<file path="config.mk">
export PLATFORM = ihp-sg13g2
export DESIGN_NAME = demux_1x16_flat
export DESIGN_NICKNAME = d
export VERILOG_FILES = /design/src/rtl/demux_1x16_if.sv /design/src/rtl/demux_1x16.sv /design/src/flat_wrapper.sv
export SDC_FILE = /design/constraint.sdc
export NUM_CORES = 1
export LEC_CHECK = 0
export ABC_CLOCK_PERIOD_IN_PS = 2000
export BUFFER_PORTS_ARGS = -buffer_cell sg13g2_buf_4
export CORE_ASPECT_RATIO = 1.1
export CORE_MARGIN = 20
export CORE_UTILIZATION = 55
export CTS_CLUSTER_SIZE = 4
export DETAILED_ROUTE_END_ITERATION = 10
export GPL_TIMING_DRIVEN = 1
export PLACE_DENSITY = 0.91
export SETUP_SLACK_MARGIN = 0.4
export SYNTH_ARGS = -nofsm -noshare
export SYNTH_HDL_FRONTEND = slang
export SYNTH_SLANG_ARGS = --single-unit
</file>
<file path="constraint.sdc">
create_clock -name clk -period 2 [get_ports clk]
set_clock_uncertainty 0.1 [all_clocks]
set_input_delay 0.1 -clock clk [delete_from_list [all_inputs] [get_ports clk]]
set_output_delay 0.1 -clock clk [all_outputs]
set_load 0.02 [all_outputs]
</file>
<file path="src/rtl/demux_1x16_if.sv">
// demux_1x16_if: bit-stream input, lane control and assembled-word handshake for demux_1x16
interface demux_1x16_if;
    logic        in_valid;
    logic        in_ready;
    logic        d_in;
    logic [3:0]  sel;
    logic        auto;
    logic        clear;
    logic [15:0] a_out;
    logic        out_valid;
    logic        out_ready;
    logic [15:0] wr_strobe;
    logic [3:0]  ptr;
    logic        dup;
    modport master (
        output in_valid, d_in, sel, auto, clear, out_ready,
        input  in_ready, a_out, out_valid, wr_strobe, ptr, dup
    );
    modport slave (
        input  in_valid, d_in, sel, auto, clear, out_ready,
        output in_ready, a_out, out_valid, wr_strobe, ptr, dup
    );
endinterface

</file>
<file path="src/rtl/demux_1x16.sv">
// demux_1x16: registered 1:16 bit demux that assembles a 16-bit word and publishes it once every lane is written
module demux_1x16 (
    input logic        clk,
    input logic        rst,
    demux_1x16_if.slave bus
);
    logic [15:0] stage, mask, onehot, next_stage;
    logic [3:0]  idx;
    logic        wr, done;
    assign bus.in_ready = !bus.out_valid | bus.out_ready;
    assign idx          = bus.auto ? bus.ptr : bus.sel;
    assign onehot       = 16'd1 << idx;
    // clear wins over a same-cycle accept, so the offered bit is dropped
    assign wr           = bus.in_valid & bus.in_ready & !bus.clear;
    assign done         = wr & ((mask | onehot) == 16'hFFFF);
    assign next_stage   = (stage & ~onehot) | ({16{bus.d_in}} & onehot);
    always_ff @(posedge clk or posedge rst) begin
        if (rst) begin
            stage         <= '0;
            mask          <= '0;
            bus.ptr       <= '0;
            bus.a_out     <= '0;
            bus.out_valid <= 1'b0;
            bus.wr_strobe <= '0;
            bus.dup       <= 1'b0;
        end else begin
            if (bus.clear) begin
                stage   <= '0;
                mask    <= '0;
                bus.ptr <= '0;
            end else if (wr) begin
                stage   <= next_stage;
                mask    <= done ? 16'd0 : (mask | onehot);
                bus.ptr <= done ? 4'd0 : (bus.auto ? bus.ptr + 4'd1 : bus.ptr);
            end
            bus.wr_strobe <= wr ? onehot : 16'd0;
            bus.dup       <= wr & mask[idx];
            if (done) begin
                bus.a_out     <= next_stage;
                bus.out_valid <= 1'b1;
            end else if (bus.out_ready) begin
                bus.out_valid <= 1'b0;
            end
        end
    end
endmodule

</file>
<file path="src/flat_wrapper.sv">
// flat-port wrapper written by rule: the top's interface ports become plain ports
module demux_1x16_flat 
  (clk, rst, bus_in_valid, bus_d_in, bus_sel, bus_auto, bus_clear, bus_out_ready, bus_in_ready, bus_a_out, bus_out_valid, bus_wr_strobe, bus_ptr, bus_dup);
  demux_1x16_if bus_i ();
  input logic clk;
  input logic rst;
  input wire logic [$bits(bus_i.in_valid)-1:0] bus_in_valid;
  input wire logic [$bits(bus_i.d_in)-1:0] bus_d_in;
  input wire logic [$bits(bus_i.sel)-1:0] bus_sel;
  input wire logic [$bits(bus_i.auto)-1:0] bus_auto;
  input wire logic [$bits(bus_i.clear)-1:0] bus_clear;
  input wire logic [$bits(bus_i.out_ready)-1:0] bus_out_ready;
  output wire logic [$bits(bus_i.in_ready)-1:0] bus_in_ready;
  output wire logic [$bits(bus_i.a_out)-1:0] bus_a_out;
  output wire logic [$bits(bus_i.out_valid)-1:0] bus_out_valid;
  output wire logic [$bits(bus_i.wr_strobe)-1:0] bus_wr_strobe;
  output wire logic [$bits(bus_i.ptr)-1:0] bus_ptr;
  output wire logic [$bits(bus_i.dup)-1:0] bus_dup;
  assign bus_i.in_valid = bus_in_valid;
  assign bus_i.d_in = bus_d_in;
  assign bus_i.sel = bus_sel;
  assign bus_i.auto = bus_auto;
  assign bus_i.clear = bus_clear;
  assign bus_i.out_ready = bus_out_ready;
  assign bus_in_ready = bus_i.in_ready;
  assign bus_a_out = bus_i.a_out;
  assign bus_out_valid = bus_i.out_valid;
  assign bus_wr_strobe = bus_i.wr_strobe;
  assign bus_ptr = bus_i.ptr;
  assign bus_dup = bus_i.dup;
  demux_1x16 u_core (.clk(clk), .rst(rst), .bus(bus_i));
endmodule
</file>
Word-level counts from Yosys, hierarchy flattened
Index checks and enable logic that the tools add are counted.

storage, ports and cells
  output and inout port bits = 39
  register bits = 70
  input bits = 11

cells by class
  magnitude comparators = 1
  reduce and logical (&&, ||, !) cells = 6
  muxes and demuxes = 15
  shift operators = 1
  equal/unequal tests = 1
  add/subtract/negate cells = 1
  bitwise gates (word level) = 10

operator list
  kind                  number
  $mux 16               6
  $and 16x16->16        2
  $or 16x16->16         2
  $mux 4                5
  $eq 16x16->1 const B  1
  $not 16->16           1
  $shl 1x4->16 const A  1
  $lt 4x5->1 const B    1
  $add 4x1->4 const B   1
  $and 1x1->1           4
  $bmux 1 s4            1
  $reduce_bool 2->1     2
  $mux 1                3
  $reduce_bool 3->1     1
  $logic_not 1->1       2
  $reduce_and 2->1      1
  $or 1x1->1            1

Depth between registers and ports, before layout
  depth after elaboration = 8
  mapped depth = 12
  depth with buffers taken out = 7

Worst setup path before layout
No wires, ideal clock.

  kind = register to register
  start point = register, netlist name u_core.bus.ptr[0]
  end point = register, netlist name u_core.bus.a_out[10]
  data arrival time = 1.501 ns
  slack = 0.277 ns
  cell stages (with the launch flop) = 11
  setup time = 0.122 ns
  cells stage by stage = dfrbpq_1 mux2_1 nor2b_2 buf_2 a21oi_1 nor4_1 nand4_1 nor4_2 buf_8 buf_16 mux2_1

between the ends
  word-level cells in the longest chain between the ends = 5

ends and longest elaborated chain
  what                                            line                                RTL
  $mux 4 (*)                                      demux_1x16.sv:11                    assign idx = bus.auto ? bus.ptr : bus.sel;
  $shl 1x4->16 (*)                                demux_1x16.sv:12                    assign onehot = 16'd1 << idx;
  $or 16x16->16 or $not 16->16 (tied branches)    demux_1x16.sv:15, demux_1x16.sv:16
  $eq 16x16->1 or $and 16x16->16 (tied branches)  demux_1x16.sv:15, demux_1x16.sv:16
  $and 1x1->1 or $or 16x16->16 (tied branches)    demux_1x16.sv:15, demux_1x16.sv:16

Every way passes the cells marked *; elsewhere a longest branch is shown, timed or not.
A chain may end at the register's enable or synchronous reset.

Worst setup path after layout
  start point = register, netlist name u_core.bus.ptr[3]
  end point = register, netlist name u_core.bus.a_out[0]

between the ends
  word-level cells in the longest chain between the ends = 5

ends and longest elaborated chain
  what                                            line
  $mux 4 (*)                                      demux_1x16.sv:11
  $shl 1x4->16 (*)                                demux_1x16.sv:12
  $or 16x16->16 or $not 16->16 (tied branches)    demux_1x16.sv:15, demux_1x16.sv:16
  $eq 16x16->1 or $and 16x16->16 (tied branches)  demux_1x16.sv:15, demux_1x16.sv:16
  $and 1x1->1 or $or 16x16->16 (tied branches)    demux_1x16.sv:15, demux_1x16.sv:16

Marks and branches as above.

==> results.tsv <==
stage	metric	value	unit
power_and_ir_drop	Sequential Power Share	61.3	%
worst_setup_path	Critical Path Source Type	flop	
logic_synthesis	Post-Syn Instances	347	
timing	final worst slack	0.160	ns
route	drt drc	0	
worst_setup_path	Critical Path Sink Type	flop	
clock_network	Sink Count	70	
clock_network	H-tree depth reported by CTS	4	
global_route	largest net degree at the start of global routing	17	
power_and_ir_drop	power consumption	3.14	mW
global_route	first-pass GRT wire length	21.6	mm
timing	FMAX	0.544	GHz
global_route	initial antenna violation count	0	
logic_synthesis	register bit total from synthesis	70	
outcome	failing checks	fanout limit	
route	via count	3401	
worst_setup_path	WP depth	9	
logic_synthesis	synth unique cells	27	
place	post-place setup slack	0.0382	ns
clock_network	worst skew pair latency	0.34	ns
floorplan	Initial Util	58.5	%
cells_and_area	Layout Area Growth over Synthesis	32.3	%
power_and_ir_drop	Sw Ratio	16.9	%
route	drt first pass iters	5	
cells_and_area	Finished Layout Cells	492	
timing	Final Max Tran Viols	0	
logic_synthesis	Yosys warning total	1	
worst_setup_path	Crit path largest cell delay	0.21	ns
place	HPWL Detailed	8.99	mm
timing	Hold WS	0.0660	ns
clock_network	CTS root buffer	buf_4	
logic_synthesis	Main synth FF type	dfrbpq_1	
global_route	vias in the first global route	3152	
route	final wirelength	15.3	mm
worst_setup_path	WP buf/inv	3	
worst_setup_path	WP data required	2.12	ns
worst_setup_path	crit-path max FO	7	
route	remaining antenna violation count after routing	0	
global_route	total global routing overflow	0	
worst_setup_path	Register-to-Register Path Depth	9	
cells_and_area	most frequent cells in the layout	70 x buf_1, 66 x dfrbpq_1, 51 x buf_4, 42 x nor2_1, 40 x mux2_1	
timing	max_slew headroom	88.1	%
clock_network	TritonCTS clock tree	built	
worst_setup_path	slowest library cell on the worst path	dfrbpq_2	
power_and_ir_drop	P_leak	236	nW
floorplan	# IOs	50	
outcome	status	finished, violations left	
cells_and_area	final net count	495	
floorplan	Die Width	142	um
place	Cells after DPL	415	
timing	total negative slack	0	ns
hold_path	worst min path class	in -> reg	
cells_and_area	commonest non-fill, non-tap cell in the layout	buf_1	
worst_setup_path	Setup Crit Path Kind	reg -> reg	
power_and_ir_drop	Int Pwr	2.61	mW
clock_network	CTS buffer count	17	
logic_synthesis	Mapped Avg Cell Area	18.2	um2
global_route	global-route usage over all layers	8.94	%
floorplan	die height	152	um
logic_synthesis	Seq/Total Area, Yosys	54.4	%
clock_network	Clock transition at path regs	0.03	ns
logic_synthesis	syn nets	358	
worst_setup_path	CP delay by family, top	simple AND/OR/NAND/NOR gates	
route	1st-iter DRT viols	331	
power_and_ir_drop	Logic pwr share	6.4	%
power_and_ir_drop	Sw Pwr	529	uW
power_and_ir_drop	clock power share	32.3	%
place	Final GP Congestion	0.517	
timing	unrepaired setup endpoints after global routing	true	
power_and_ir_drop	pwr/cell area	376	nW/um2
route	Vias/cell	6.91	
power_and_ir_drop	worst vdd ir	0.00533	V
cells_and_area	layout cell share with drive strength beyond 1	25.2	%
place	IO buf count	49	
place	area of placed instances	7090	um2
worst_setup_path	critical-path cell list	nand3_1 > o21ai_1 > buf_1 > and2_1 > a21oi_1 > nor4_2 > buf_8 > buf_16 > mux2_1	
logic_synthesis	synthesized area	6300	um2
timing	final setup fails	0	
run	max-cap check violation count	0	
floorplan	Core Area	10800	um2
hold_path	Hold Path Cell Cnt	4	
clock_network	CTS Buffer Depth	2	
cells_and_area	antenna cells	0	
worst_setup_path	Worst Path Arrival	1.96	ns
timing	Tmin final	1.84	ns
timing	fin crit share	92.0	%
cells_and_area	Final Util	77.4	%
timing	max-fanout violation count	1	
floorplan	Die ar.	21600	um2
route	Routed WL per cell	31.0	um
timing	worst slew pin tran	0.298	ns
floorplan	n_taps	0	
floorplan	row cnt	28	
timing	Fin. Hold Viols	0	
cells_and_area	fin area	8340	um2
[final cells by class]
cell class	count	area (um2)
flip-flops and latches	70	3440
multi-input cells	244	2700
fillers	358	2430
repair buffers	143	1710
clock buffers	17	392
clock inverters	10	54.4
inverters	8	45.4
[final timing paths]
| path | startpoint | endpoint | slack (ns) |
|---|---|---|---|
| max | u_core.bus.ptr[3] | u_core.bus.a_out[0] | 0.16 |
| min | bus_in_valid | u_core.mask[14] | 0.07 |
| max reg2reg | u_core.bus.ptr[3] | u_core.bus.a_out[0] | 0.16 |
| min reg2reg | u_core.stage[5] | u_core.stage[5] | 0.21 |
| max in group asynchronous | rst | u_core.mask[9] | 0.77 |
| min in group asynchronous | rst | u_core.stage[14] | 0.29 |
[worst reg2reg max path: stages, from the launching register on]
cell and delay (ns):
dfrbpq_2 0.21, nand3_1 0.11, o21ai_1 0.15, buf_1 0.21, and2_1 0.20, a21oi_1 0.14, nor4_2 0.20, buf_8 0.15
buf_16 0.09, mux2_1 0.16
[cell usage after synthesis, types with 3 or more instances]
library cell   n  area (um2)
buf_1         18         131
nor3_1        22         200
a221oi_1       5        72.6
nor2b_1        5        45.4
dfrbpq_1      70        3430
nand2b_1       5        45.4
mux2_1        40         726
inv_1          8        43.5
buf_2          3        27.2
nand3b_1       3        38.1
a21oi_1       29         263
nor2_1        49         356
nand2_1       37         269
and2_1         5        45.4
a21o_1         4        50.8
nand3_1        6        54.4
o21ai_1       20         181
[repair_timing]
| action | in CTS | in global routing |
|---|---|---|
| endpoints found under the setup margin | 37 | 52 |
| cloned | 0 | 0 |
| hold endpoints to repair | 13 | 0 |
| pin swaps | 12 | 10 |
| setup buffers | 33 | 13 |
| resized for setup | 28 | 34 |
| hold buffers | 4 | 0 |
[power groups by stage]
stage | Sequential [mW] | Clock (mW) | Combinational, mW
3_3_place_gp | 1.94 | 0 | 0.151
4_1_cts | 1.92 | 1.01 | 0.172
3_5_place_dp | 1.94 | 0 | 0.157
6_report | 1.92 | 1.01 | 0.201
5_1_grt | 1.92 | 1.08 | 0.212
2_1_floorplan | 1.94 | 0 | 0.109
[flip-flops by register name, summed over array words and instances (netlist names)]
register              cells
u_core.bus.out_valid      1
u_core.bus.a_out         16
u_core.bus.ptr            4
u_core.stage             16
u_core.mask              16
u_core.bus.wr_strobe     16
u_core.bus.dup            1
[metal layers]
metal   track usage (%)  vias up  routed length [um]
Metal3             12.1      315                5620
Metal5                0        -                  37
Metal2             24.0     1554                7410
Metal4             1.07        8                2190
Metal1                -     1524                   -
[cells by family (layout without fill, tap and decap cells)]
logic type	Yosys count	in the layout	synth area share, %
AND/OR/NAND/NOR	140	140	18.4
multiplexers	40	40	11.5
AO/OA/AOI/OAI	60	60	9.36
XOR/XNOR	4	4	0.921
flip-flops	70	70	54.4
buffers and inverters	33	178	5.38
Note: power is estimated with default switching activity, not from simulation.
